<file path="src/rtl/comparador_iterativo_serie_pkg.sv">
// Shared encodings for the bit-serial comparator: FSM states, relation codes,
// running-comparison codes and small helpers used by the datapath.
package comparador_iterativo_serie_pkg;

  typedef enum logic [1:0] {
    ST_IDLE = 2'd0,
    ST_RUN  = 2'd1,
    ST_DONE = 2'd2
  } state_t;

  localparam logic [1:0] OP_LE = 2'b00;
  localparam logic [1:0] OP_LT = 2'b01;
  localparam logic [1:0] OP_EQ = 2'b10;
  localparam logic [1:0] OP_GE = 2'b11;

  localparam logic [1:0] CMP_EQ = 2'b00;
  localparam logic [1:0] CMP_GT = 2'b01;
  localparam logic [1:0] CMP_LT = 2'b10;

  // Index register width; a 1-bit word still needs a 1-bit index register.
  function automatic int idx_w(input int n);
    return (n > 1) ? $clog2(n) : 1;
  endfunction

  // Maps the final running comparison onto the requested relation.
  function automatic logic resolve(input logic [1:0] op, input logic [1:0] cmp);
    logic r;
    r = 1'b0;
    case (op)
      OP_LE:   r = (cmp != CMP_GT);
      OP_LT:   r = (cmp == CMP_LT);
      OP_EQ:   r = (cmp == CMP_EQ);
      default: r = (cmp != CMP_LT);
    endcase
    return r;
  endfunction

endpackage

</file>
<file path="src/rtl/comparador_iterativo_serie_if.sv">
// Request/result bundle of the serial comparator, plus FSM debug visibility.
//
// Handshake: start is sampled only while busy=0; an accepted start latches
// A, B, dir and op. busy stays high until the cycle after the one-cycle done
// pulse; Zout is valid from done and held until the next done.
interface comparador_iterativo_serie_if #(
  parameter int N = 3
);
  import comparador_iterativo_serie_pkg::*;

  logic         start;
  logic [N-1:0] A;
  logic [N-1:0] B;
  logic         dir;
  logic [1:0]   op;
  logic         busy;
  logic         done;
  logic         Zout;
  state_t       estado;
  logic [1:0]   cmp_dbg;

  modport master (
    output start, A, B, dir, op,
    input  busy, done, Zout, estado, cmp_dbg
  );

  modport slave (
    input  start, A, B, dir, op,
    output busy, done, Zout, estado, cmp_dbg
  );

endinterface

</file>
<file path="src/rtl/comparador_iterativo_serie_celda_comparacion.sv">
// One stage of the iterative comparator network, reused once per clock by the
// serial datapath. Purely combinational.
module celda_comparacion
  import comparador_iterativo_serie_pkg::*;
(
  input  logic [1:0] cmp_in,
  input  logic       a,
  input  logic       b,
  input  logic       dir,
  output logic [1:0] cmp_out
);

  // LSB-first: a later (more significant) differing bit overrides.
  // MSB-first: the first differing bit decides and the result is frozen.
  always_comb begin
    cmp_out = cmp_in;
    if (a != b) begin
      if (!dir || (cmp_in == CMP_EQ)) begin
        cmp_out = a ? CMP_GT : CMP_LT;
      end
    end
  end

endmodule

</file>
<file path="src/rtl/comparador_iterativo_serie.sv">
// Bit-serial N-bit comparator: one bit pair per clock through a single
// comparison cell, LSB-first or MSB-first, with optional MSB-first early exit.
module comparador_iterativo_serie
  import comparador_iterativo_serie_pkg::*;
#(
  parameter int N          = 3,
  parameter bit EARLY_EXIT = 1'b0
) (
  input  logic                        clk,
  input  logic                        rst_n,
  comparador_iterativo_serie_if.slave bus
);

  localparam int             IW       = idx_w(N);
  localparam logic [IW-1:0]  IDX_ONE  = IW'(1);
  localparam logic [IW-1:0]  IDX_LAST = IW'(N - 1);

  state_t         state_q, state_d;
  logic [N-1:0]   a_q, b_q;
  logic [N-1:0]   a_sh, b_sh;
  logic           dir_q;
  logic [1:0]     op_q;
  logic [1:0]     cmp_q, cmp_nxt;
  logic [IW-1:0]  idx_q;
  logic           zout_q;
  logic           a_bit, b_bit;
  logic           last_bit;
  logic           decided;
  logic           fin;

  // Shifting instead of bit-selecting keeps the N=1 case free of a
  // zero-width index.
  always_comb begin
    a_sh  = a_q >> idx_q;
    b_sh  = b_q >> idx_q;
    a_bit = a_sh[0];
    b_bit = b_sh[0];
  end

  celda_comparacion u_celda (
    .cmp_in  (cmp_q),
    .a       (a_bit),
    .b       (b_bit),
    .dir     (dir_q),
    .cmp_out (cmp_nxt)
  );

  always_comb begin
    last_bit = dir_q ? (idx_q == '0) : (idx_q == IDX_LAST);
    decided  = EARLY_EXIT && dir_q && (a_bit != b_bit);
    fin      = last_bit || decided;
  end

  always_comb begin
    state_d = state_q;
    case (state_q)
      ST_IDLE: if (bus.start) state_d = ST_RUN;
      ST_RUN:  if (fin)       state_d = ST_DONE;
      ST_DONE:                state_d = ST_IDLE;
      default:                state_d = ST_IDLE;
    endcase
  end

  always_ff @(posedge clk or negedge rst_n) begin
    if (!rst_n) begin
      state_q <= ST_IDLE;
    end else begin
      state_q <= state_d;
    end
  end

  always_ff @(posedge clk or negedge rst_n) begin
    if (!rst_n) begin
      a_q    <= '0;
      b_q    <= '0;
      dir_q  <= 1'b0;
      op_q   <= OP_LE;
      cmp_q  <= CMP_EQ;
      idx_q  <= '0;
      zout_q <= 1'b0;
    end else begin
      case (state_q)
        ST_IDLE: begin
          if (bus.start) begin
            a_q   <= bus.A;
            b_q   <= bus.B;
            dir_q <= bus.dir;
            op_q  <= bus.op;
            cmp_q <= CMP_EQ;
            idx_q <= bus.dir ? IDX_LAST : '0;
          end
        end
        ST_RUN: begin
          cmp_q <= cmp_nxt;
          // The index only moves while bits remain, so it never wraps.
          if (fin) begin
            zout_q <= resolve(op_q, cmp_nxt);
          end else begin
            idx_q <= dir_q ? (idx_q - IDX_ONE) : (idx_q + IDX_ONE);
          end
        end
        default: ;
      endcase
    end
  end

  assign bus.busy    = (state_q != ST_IDLE);
  assign bus.done    = (state_q == ST_DONE);
  assign bus.Zout    = zout_q;
  assign bus.estado  = state_q;
  assign bus.cmp_dbg = cmp_q;

endmodule

</file>
<file path="src/flat_wrapper.sv">
// flat-port wrapper written by rule: the top's interface ports become plain ports
module comparador_iterativo_serie_flat import comparador_iterativo_serie_pkg::*;
#(
  parameter int N          = 3,
  parameter bit EARLY_EXIT = 1'b0
)
  (clk, rst_n, bus_start, bus_A, bus_B, bus_dir, bus_op, bus_busy, bus_done, bus_Zout, bus_estado, bus_cmp_dbg);
  comparador_iterativo_serie_if #(.N(N)) bus_i ();
  input  logic clk;
  input  logic rst_n;
  input wire logic [$bits(bus_i.start)-1:0] bus_start;
  input wire logic [$bits(bus_i.A)-1:0] bus_A;
  input wire logic [$bits(bus_i.B)-1:0] bus_B;
  input wire logic [$bits(bus_i.dir)-1:0] bus_dir;
  input wire logic [$bits(bus_i.op)-1:0] bus_op;
  output wire logic [$bits(bus_i.busy)-1:0] bus_busy;
  output wire logic [$bits(bus_i.done)-1:0] bus_done;
  output wire logic [$bits(bus_i.Zout)-1:0] bus_Zout;
  output wire logic [$bits(bus_i.estado)-1:0] bus_estado;
  output wire logic [$bits(bus_i.cmp_dbg)-1:0] bus_cmp_dbg;
  assign bus_i.start = bus_start;
  assign bus_i.A = bus_A;
  assign bus_i.B = bus_B;
  assign bus_i.dir = bus_dir;
  assign bus_i.op = bus_op;
  assign bus_busy = bus_i.busy;
  assign bus_done = bus_i.done;
  assign bus_Zout = bus_i.Zout;
  assign bus_estado = bus_i.estado;
  assign bus_cmp_dbg = bus_i.cmp_dbg;
  comparador_iterativo_serie #(.N(N), .EARLY_EXIT(EARLY_EXIT)) u_core (.clk(clk), .rst_n(rst_n), .bus(bus_i));
endmodule
</file>
<file path="config.mk">
export PLATFORM = ihp-sg13g2
export DESIGN_NAME = comparador_iterativo_serie_flat
export DESIGN_NICKNAME = d
export VERILOG_FILES = /design/src/rtl/comparador_iterativo_serie_pkg.sv /design/src/rtl/comparador_iterativo_serie_if.sv /design/src/rtl/comparador_iterativo_serie_celda_comparacion.sv /design/src/rtl/comparador_iterativo_serie.sv /design/src/flat_wrapper.sv
export SDC_FILE = /design/constraint.sdc
export NUM_CORES = 1
export LEC_CHECK = 0
export ABC_CLOCK_PERIOD_IN_PS = 2500
export BUFFER_PORTS_ARGS = -buffer_cell sg13g2_buf_4
export CORE_AREA = 35 35 98 101
export DETAILED_ROUTE_END_ITERATION = 8
export DIE_AREA = 0 0 133 136
export PLACE_DENSITY = 0.64
export SLEW_MARGIN = 20
export SYNTH_ARGS = -nofsm -noshare
export SYNTH_HDL_FRONTEND = slang
export SYNTH_HIERARCHICAL = 1
export SYNTH_SLANG_ARGS = --single-unit
</file>
<file path="constraint.sdc">
create_clock -name clk -period 2.5 [get_ports clk]
set_input_delay 0.125 -clock clk [delete_from_list [all_inputs] [get_ports clk]]
set_output_delay 0.125 -clock clk [all_outputs]
set_load 0.02 [all_outputs]
</file>
-- Word-level counts from Yosys, hierarchy flattened
Cells that the tools add are included.
- logic and storage cells: 53
- bits in registers: 16
- input bits: 12
- output and inout bits: 7
- shift operators: 2
- equality and inequality tests: 12
- reductions and logical operators: 14
- muxes and demuxes: 15
- add/sub/neg operators: 2
- operator list (operator ; count):
    $mux W2 ; 10
    $pmux W2 S2 ; 3
    $logic_not A2 Y1 ; 5
    $eq A2 B2 Y1 const B ; 4
    $reduce_and A2 Y1 ; 4
    $ne A2 B2 Y1 const B ; 3
    $shr A3 B2 Y1 ; 2
    $eq A2 B1 Y1 const B ; 2
    $ne A2 B1 Y1 const B ; 2
    $reduce_bool A2 Y1 ; 2
    $pmux W1 S3 ; 1
    $reduce_and A3 Y1 ; 1
    $add A2 B1 Y2 const B ; 1
    $sub A2 B1 Y2 const B ; 1
    $logic_not A1 Y1 ; 1
    $logic_or A1 B1 Y1 ; 1
    $mux W1 ; 1
    $ne A1 B1 Y1 ; 1

-- Depth between registers and ports, before layout
Gate-level depths: netlist of run 1.
- word-level depth: 6
- depth in mapped cells: 11
- mapped depth without buffers: 10

-- Hierarchy
Netlist of run 1, hierarchy kept.
- modules (own cells, without submodules) (module ; cells an instance ; area an instance (µm²) ; seq. area each (µm²) ; times used):
    comparador_iterativo_serie ; 70 ; 1409.7 ; 783.8 ; 1
    celda_comparacion ; 9 ; 76.2 ; 0.0 ; 1

-- Worst setup path before layout of run 1
No wires, ideal clock.
- path kind: register to register
- start point: reg u_core.idx_q[0]
- end point: reg u_core.zout_q (netlist: u_core/bus.Zout)
- path buffers: 1
- period minus slack after synthesis: 1.227 ns
- data required time: 2.378 ns
- stages on the path, launching flop included: 10
- setup time: 0.122 ns
- setup slack: 1.273 ns
- arrival: 1.105 ns
- cell sequence: dfrbpq_1 buf_1 a21oi_1 o21ai_1 o21ai_1 a21oi_1 nor2_1 a21oi_1 a22oi_1 mux2_1
- word-level cells in the longest chain between the ends: 6
- elaborated cells between the ends (all ways): 15
- those cells by class: 5 x eq/ne; 2 x shift; 5 x mux; 3 x reduce/logical
- ends and longest elaborated chain (what ; line ; RTL):
    start: declaration ; comparador_iterativo_serie.sv:24 ; logic [IW-1:0] idx_q;
    start signal: assignment ; comparador_iterativo_serie.sv:90 ; idx_q <= bus.dir ? IDX_LAST : '0;
    start signal: assignment ; comparador_iterativo_serie.sv:99 ; idx_q <= dir_q ? (idx_q - IDX_ONE) : (idx_q + IDX_ONE);
    $shr A3 B2 Y1 (*) ; comparador_iterativo_serie.sv:34 ; a_sh = a_q >> idx_q;
    via u_core.a_sh[0] ; comparador_iterativo_serie.sv:20 ; logic [N-1:0] a_sh, b_sh;
    $mux W2 ; comparador_iterativo_serie_celda_comparacion.sv:19 ; cmp_out = a ? CMP_GT : CMP_LT;
    $mux W2 ; comparador_iterativo_serie_celda_comparacion.sv:18 ; if (!dir || (cmp_in == CMP_EQ)) begin
    $mux W2 (*) ; comparador_iterativo_serie_celda_comparacion.sv:17 ; if (a != b) begin
    via u_core.cmp_nxt[0] ; comparador_iterativo_serie.sv:23 ; logic [1:0] cmp_q, cmp_nxt;
    $ne A2 B2 Y1, or another cell as far along ; comparador_iterativo_serie_pkg.sv:33 ; default: r = (cmp != CMP_LT);
    $pmux W1 S3 (*) ; comparador_iterativo_serie_pkg.sv:29 ; case (op)
    end signal: assignment ; comparador_iterativo_serie.sv:97 ; zout_q <= resolve(op_q, cmp_nxt);
    end: declaration ; comparador_iterativo_serie.sv:25 ; logic zout_q;
Mark *: on every way through the listed nets, which the timed path passes. The rest lies on a longest branch.
A chain may end at the register's enable or synchronous reset.

-- Worst setup path in the final report of run 1
- start point: reg u_core.idx_q[0]
- end point: reg u_core.zout_q (netlist: u_core/bus.Zout)
- elaborated cells between the ends (all ways): 15
- those cells by class: 5 x eq/ne; 2 x shift; 5 x mux; 3 x reduce/logical
- RTL lines (what ; line ; RTL):
    $shr A3 B2 Y1 (*) ; comparador_iterativo_serie.sv:35 ; b_sh = b_q >> idx_q;
    via u_core.b_sh[0] ; comparador_iterativo_serie.sv:20 ;
    $ne A1 B1 Y1 (*) ; comparador_iterativo_serie_celda_comparacion.sv:17 ;
    $mux W2 (*) ; comparador_iterativo_serie_celda_comparacion.sv:17 ;
    via u_core.cmp_nxt[1] ; comparador_iterativo_serie.sv:23 ;
    $ne A2 B2 Y1, or another cell as far along ; comparador_iterativo_serie_pkg.sv:33 ;
    $pmux W1 S3 (*) ; comparador_iterativo_serie_pkg.sv:29 ;
Marks and branches as above.

==> key figures, run 1 <==
Pwr
  • Worst VDD drop: 7.30 mV
  • LEAKAGE: 136 nW
  • Pwr dens: between 600 and 700 mW/mm2
  • Sequential Power Share: 0.530
  • Sw Ratio: 0.291
  • Comb pwr share: 0.384
  • Clock power share: 0.086
  • Pint: 0.757 mW
  • Net Sw Power: 0.312 mW
  • Pwr Total: 1.07 mW

Setup path
  • Setup crit start kind: register
  • Crit path kind: reg2reg
  • Worst Path Arrival: 1.40 ns
  • Slowest-stage cell, CP: dfrbpq_1
  • Max stage delay on crit path: 0.22 ns
  • Crit path top cell by count: a21oi_1
  • Crit-path max FO: 8
  • Worst R2R Start: u_core/idx_q[0]$_DFFE_PN0P_
  • CP required: ~2.6 ns
  • Worst path cell trace: buf_1, a21oi_1, o21ai_1, a21oi_1, nor2_1, nor2_1, a21oi_1, a22oi_1, mux2_1
  • Worst Setup SP: u_core/idx_q[0]$_DFFE_PN0P_
  • Crit. End Element: register

Floorplan
  • IO Pins: 19
  • Die width: 133 um
  • Tap Count: 0
  • Die Area: around 0.018 mm2
  • Area of the core: 0.00380 mm2
  • # rows: 16
  • Initial core utilization: 0.391
  • Die H: 136 um

Run status
  • Run status: completed

Layout
  • Nets: around 120
  • Design area: 0.00176 mm2
  • # diodes: 0
  • Utilization after layout: 0.463
  • Synth-to-layout area growth: 18.6%
  • Post-Layout Cell Count: 104
  • Share of post-route cells with drive strength above 1: 0.250

CTS
  • Clock Sinks: 16
  • Post-CTS Hold Buffers: 0
  • TritonCTS clock tree: built
  • CTS resizes: 0
  • CTS clk-pin slew, worst paths: about 0.050 ns
  • Post-CTS Repair Setup Buffers: 0
  • CTS Buffer Depth: 2
  • H-tree levels: 2
  • Clock Tree Root: buf_2
  • CTS buffer count: 5
  • Clk Latency, worst-skew pair: 0.18 ns

Timing
  • Crit path time final: 1.34 ns
  • Max-fanout violation count: 0
  • Tcrit/Tclk final: 0.535
  • Post-route setup TNS: 0 ns
  • Fmax: around 0.75 GHz
  • Final setup violation count: 0
  • RSZ-0062 raised after global routing: no
  • Slew @ Worst Pin: between 0.2 and 0.25 ns
  • Final worst slack: 1.16 ns
  • Final Max Slew Viols: 0
  • WHS: 0.128 ns
  • Hold Vio Cnt, Final: 0
  • Layout Skew: between 0.005 and 0.006 ns
  • Slew margin rel.: 0.908

Drt
  • DR iter-0 viols: 20
  • DR vias: 611
  • Final WL: 2690 um
  • Drt wl/cell: 25.9 um
  • Drt first pass iters: 4
  • Via/cell ratio: 5.88
  • DRC Markers: 0
  • Routed Antenna Nets: 0

Placement
  • Final Wtd Congestion: 0.484
  • DP Area: 0.00172 mm2
  • Inst Count DP: 99
  • PortBufs: 18
  • Pre-CTS setup slack: 1.16 ns
  • Final HPWL DP: roughly 2300 um

GRT
  • Remaining global-route overflow: 0
  • Pin count of the biggest net entering global routing: 9
  • Vias in the first global route: 644
  • First-pass GRT wire length: 4240 um
  • Initial antenna violation count: 0
  • Total GRT Usage: 0.0220

Synthesis
  • Seq/Total Area, Yosys: 0.528
  • Post-synthesis net count: 91
  • Mapped Area: 0.00149 mm2
  • Yosys cell types: 22
  • Mapped Avg Cell Area: 18.8 um2
  • Post-Synthesis Cells: 79
  • Yosys Warn Count: 5
  • Synthesized flop and latch total: 16

Flow run
  • Maxcap violations: 0

Hold path
  • HP Class: in2reg
  • Hold Crit Start: bus_A[0]
-- cells in the final DEF, fill, tap and decap left out, drive strengths merged --
master and count:
dfrbpq 16, xnor2 1, xor2 1, a221oi 1
o21ai 6, a21oi 9, nand2 4, mux2 10
nor2 5, a22oi 3, or2 2, a21o 1
nand3 1, buf 28, inv 7, nor2b 3
nand2b 1, nand3b 3, nor3 2
-- per-layer routing --
layer   track usage  part of all wire  vias up  wire (um)
Metal1            -                 -      339          -
Metal2       0.0538              0.52      258       1390
Metal3       0.0362              0.45       14       1220
Metal4            0             0.030        0         80
Metal5            0                 0        -          0
-- cell usage after synthesis, drive strengths merged --
library cell | n | area share
a22oi | 3 | 0.022
dfrbpq | 16 | 0.53
xnor2 | 1 | 0.0098
inv | 7 | 0.026
or2 | 2 | 0.012
buf | 3 | 0.045
nand2b | 1 | 0.0061
a21oi | 9 | 0.055
nor2b | 3 | 0.018
nand3 | 1 | 0.0061
nor3 | 2 | 0.012
nand3b | 3 | 0.026
nor2 | 5 | 0.024
nand2 | 4 | 0.020
o21ai | 6 | 0.037
xor2 | 1 | 0.0098
a221oi | 1 | 0.0098
mux2 | 10 | 0.13
a21o | 1 | 0.0085
-- power by group through the flow --
stage	Clock (mW)	Sequential, mW	Combinational [mW]
after floorplan	0	0.578	0.298
after global placement	0	0.573	0.402
after detailed placement	0	0.576	0.415
after CTS	0.0955	0.571	0.417
after global routing	0.105	0.580	0.461
final	0.0916	0.567	0.411
-- worst max-delay path: cells and delay by family, from the launching register on --
family	cells	cell delay, ns
and+or+nand+nor	2	0.24
DFF	1	0.22
buffers and inverters	1	0.18
AOI/OAI and AO/OA	5	0.47
muxes	1	0.12
-- flip-flops by register name, indices dropped and copies added (netlist names) --
register            cells
u_core/a_q              3
u_core/b_q              3
u_core/bus.cmp_dbg      2
u_core/bus.estado       2
u_core/idx_q            2
u_core/op_q             2
u_core/bus.Zout         1
u_core/dir_q            1
-- path summary, 6_finish.rpt --
kind	slack, ns	to	cells past startpoint
min in group asynchronous	0.37	u_core/b_q[1]$_DFFE_PN0P_	2
min reg2reg	0.32	u_core/a_q[0]$_DFFE_PN0P_	1
max reg2reg	1.16	u_core/bus.Zout$_DFFE_PN0P_	9
max	1.16	u_core/bus.Zout$_DFFE_PN0P_	9
max in group asynchronous	2.11	u_core/idx_q[1]$_DFFE_PN0P_	2
min	0.13	u_core/a_q[0]$_DFFE_PN0P_	2
-- cell type report --
| type | count | area (um2) |
|---|---|---|
| sequential | 16 | 784 |
| inverter | 7 | 38.1 |
| multi-input combinational | 53 | 597 |
| clock buffer | 5 | 45.4 |
| fill | 234 | 2040 |
| timing repair buffer | 23 | 298 |
-- cells by family (layout without fill, tap and decap cells) --
kind of cell,after synthesis,after routing,share of synthesized area
AOI/OAI and AO/OA,20,20,0.132
muxes,10,10,0.126
buffers and inverters,10,35,0.0708
and+or+nand+nor,21,21,0.125
DFF,16,16,0.528
xor gates and xnor gates,2,2,0.0195
(Power assumes the default switching activity.)
==> inputs of run 2 (changes only) <==
--- a/config.mk
+++ b/config.mk
@@ -5,7 +5,7 @@
 export SDC_FILE = /design/constraint.sdc
 export NUM_CORES = 1
 export LEC_CHECK = 0
-export ABC_CLOCK_PERIOD_IN_PS = 2500
+export ABC_CLOCK_PERIOD_IN_PS = 1300
 export BUFFER_PORTS_ARGS = -buffer_cell sg13g2_buf_4
 export CORE_AREA = 35 35 98 101
 export DETAILED_ROUTE_END_ITERATION = 8
==> constraint.sdc (replaced) <==
create_clock -name clk -period 1.3 [get_ports clk]
set_input_delay 0.065 -clock clk [delete_from_list [all_inputs] [get_ports clk]]
set_output_delay 0.065 -clock clk [all_outputs]
set_load 0.02 [all_outputs]
==> key figures, run 2 (synthesized netlist as in run 1, its figures left out) <==
Run status
  • Run status: completed

Timing
  • Max-fanout violation count: 0 (unchanged)
  • Post-route setup TNS: 0 ns (unchanged)
  • Slew @ Worst Pin: 0.228 ns (-0.00338 ns)
  • Final setup violation count: 0 (unchanged)
  • RSZ-0062 raised after global routing: no
  • Crit path time final: 1.18 ns (-0.156 ns)
  • Hold Vio Cnt, Final: 0 (unchanged)
  • Final Max Slew Viols: 0 (unchanged)
  • Tcrit/Tclk final: 0.910 (+0.374)
  • Slew margin rel.: 0.909 (+0.00135)
  • Fmax: 0.846 GHz (+13%)
  • Layout Skew: 0.00365 ns (-0.00142 ns)
  • WHS: 0.0667 ns (-0.0609 ns)

Floorplan
  • Die Area: 0.0181 mm2 (unchanged)
  • # rows: 16 (unchanged)
  • Tap Count: 0 (unchanged)
  • Initial core utilization: 0.391 (unchanged)
  • Die width: 133 um (unchanged)
  • Die H: 136 um (unchanged)
  • IO Pins: 19 (unchanged)
  • Area of the core: 0.00380 mm2 (unchanged)

CTS
  • Clock Tree Root: buf_2
  • CTS Buffer Depth: 2 (unchanged)
  • CTS clk-pin slew, worst paths: 0.05 ns (about the same)
  • Clk Latency, worst-skew pair: 0.18 ns (about the same)
  • Clock Sinks: 16 (unchanged)
  • Post-CTS Repair Setup Buffers: 0 (unchanged)
  • H-tree levels: 2 (unchanged)
  • CTS buffer count: 5 (unchanged)
  • TritonCTS clock tree: built

Drt
  • Final WL: 2770 um (+2.9%)
  • Routed Antenna Nets: 0 (unchanged)
  • DR vias: 603 (-1.3%)
  • Metal4 wire len: 29 um (-64%)
  • Drt wl/cell: 26.4 um (+2.0%)
  • Routed wl Metal3: 1210 um (-0.57%)
  • Via/cell ratio: 5.74 (-2.2%)
  • DRC Markers: 0 (unchanged)
  • Drt first pass iters: 3 (-1)
  • Metal2 wire length: 1530 um (+9.9%)
  • DR iter-0 viols: 16 (-20%)

Layout
  • Post-Layout Cell Count: 105 (+0.96%)
  • Synth-to-layout area growth: 20.5%
  • Commonest non-fill, non-tap cell in the layout: buf_4
  • Nets: 119 (+0.85%)
  • Commonest non-fill, non-tap cells in the layout: 18 x buf_4, 15 x dfrbpq_1, 7 x a21oi_1, 7 x inv_1, 7 x mux2_1
  • # diodes: 0 (unchanged)
  • Registers with the most flip-flops: u_core/a_q: 3 flops, u_core/b_q: 3 flops
  • Share of post-route cells with drive strength above 1: 0.305 (+0.0548)
  • Utilization after layout: 0.471 (+0.00763)

Hold path
  • HP Class: in2async

Setup path
  • R2r endpoint: u_core/bus.Zout$_DFFE_PN0P_
  • Crit-path max FO: 4 (-4)
  • Crit. End Element: register
  • Setup crit start kind: register
  • Worst Path Arrival: 1.25 ns (-0.15 ns)
  • R2R depth: 9 (unchanged)
  • Crit path kind: reg2reg
  • Worst R2R Start: u_core/a_q[0]$_DFFE_PN0P_
  • CP required: 1.37 ns (-1.20 ns)
  • FF-to-FF setup slack: 0.12 ns (-1.04 ns)

GRT
  • GRT Metal4 Usage: 0 (unchanged)
  • Vias in the first global route: 645 (+0.16%)
  • First-pass GRT wire length: 4120 um (-2.9%)
  • Initial antenna violation count: 0 (unchanged)
  • Remaining global-route overflow: 0 (unchanged)
  • Pin count of the biggest net entering global routing: 9 (unchanged)
  • Grt peak-use layer: Metal2
  • Total GRT Usage: 0.0218 (-0.000166)
  • GR Layer Usage Metal3: 0.0350 (-0.00117)
  • Metal2 Track Usage GR: 0.0545 (+0.000761)

Pwr
  • Pwr dens: 1170 mW/mm2 (+93%)
  • Worst VDD drop: 6.62 mV (-9.3%)
  • LEAKAGE: 137 nW (+0.19%)

Placement
  • Final HPWL DP: 2280 um (+0.92%)
  • Final Wtd Congestion: 0.481 (-0.48%)
  • Inst Count DP: 100 (+1.0%)
  • PortBufs: 18 (unchanged)

Flow run
  • Maxcap violations: 0 (unchanged)
[run 2: changes by cell type in the layout (fill, tap and decap cells not counted), moves of 2 or more]
cell     delta
nor2_2      +2
a21oi_2     +2
nor2_1      -2
a21oi_1     -2
[run 2: critical path: stages, from the launching register on]
cell and delay (ns):
dfrbpq_1 0.19, nor2b_1 0.09, a21oi_1 0.04, o21ai_1 0.19, nand2b_1 0.11, a21oi_2 0.09, nor2_2 0.07, o21ai_1 0.11
a22oi_1 0.07, mux2_1 0.12
[run 2: report_power, final]
| group | total [mW] | switching (mW) | internal, mW |
|---|---|---|---|
| logic | 0.831 | 0.408 | 0.423 |
| registers | 1.10 | 0.116 | 0.982 |
| clock network | 0.173 | 0.0970 | 0.0757 |
[run 2: worst max-delay path by stage]
stage	startpoint	to	slack, ns
floorplan	u_core/idx_q[0]$_DFFE_PN0P_	u_core/bus.Zout$_DFFE_PN0P_	0.07
global placement	u_core/a_q[0]$_DFFE_PN0P_	u_core/bus.Zout$_DFFE_PN0P_	0.13
detailed placement	u_core/idx_q[0]$_DFFE_PN0P_	u_core/bus.Zout$_DFFE_PN0P_	0.09
CTS	u_core/a_q[0]$_DFFE_PN0P_	u_core/bus.Zout$_DFFE_PN0P_	0.08
global route	u_core/a_q[0]$_DFFE_PN0P_	u_core/bus.Zout$_DFFE_PN0P_	0.01
finish	u_core/a_q[0]$_DFFE_PN0P_	u_core/bus.Zout$_DFFE_PN0P_	0.12
[run 2: layer usage]
layer,part of all wire,up-vias
Metal5,0,-
Metal4,0.010,0
Metal3,0.44,4
Metal2,0.55,261
Metal1,-,338
[run 2: area by class of cell]
| class | count | area, um2 |
|---|---|---|
| Fill cell | 229 | 2010 |
| Clock buffer | 5 | 45.4 |
| Sequential cell | 16 | 786 |
| Multi-Input combinational cell | 53 | 615 |
| Timing Repair Buffer | 24 | 307 |
| Inverter | 7 | 38.1 |
[run 2: what timing repair did]
action                                 4_1_cts  5_1_grt
endpoints found under the hold margin        0        0
hold buffers                                 0        0
gates resized for setup                      0        5
setup endpoints to repair                    0        1
[run 2: stage by stage]
step	cell area (um2)	setup slack [ns]	total power, mW
final	1790	0.118	2.10
after CTS	1770	0.0819	2.08
after detailed placement	1730	0.0862	1.91
after global placement	1730	0.127	1.88
after global routing	1790	0.0122	2.23
after floorplan	1490	0.0729	1.69
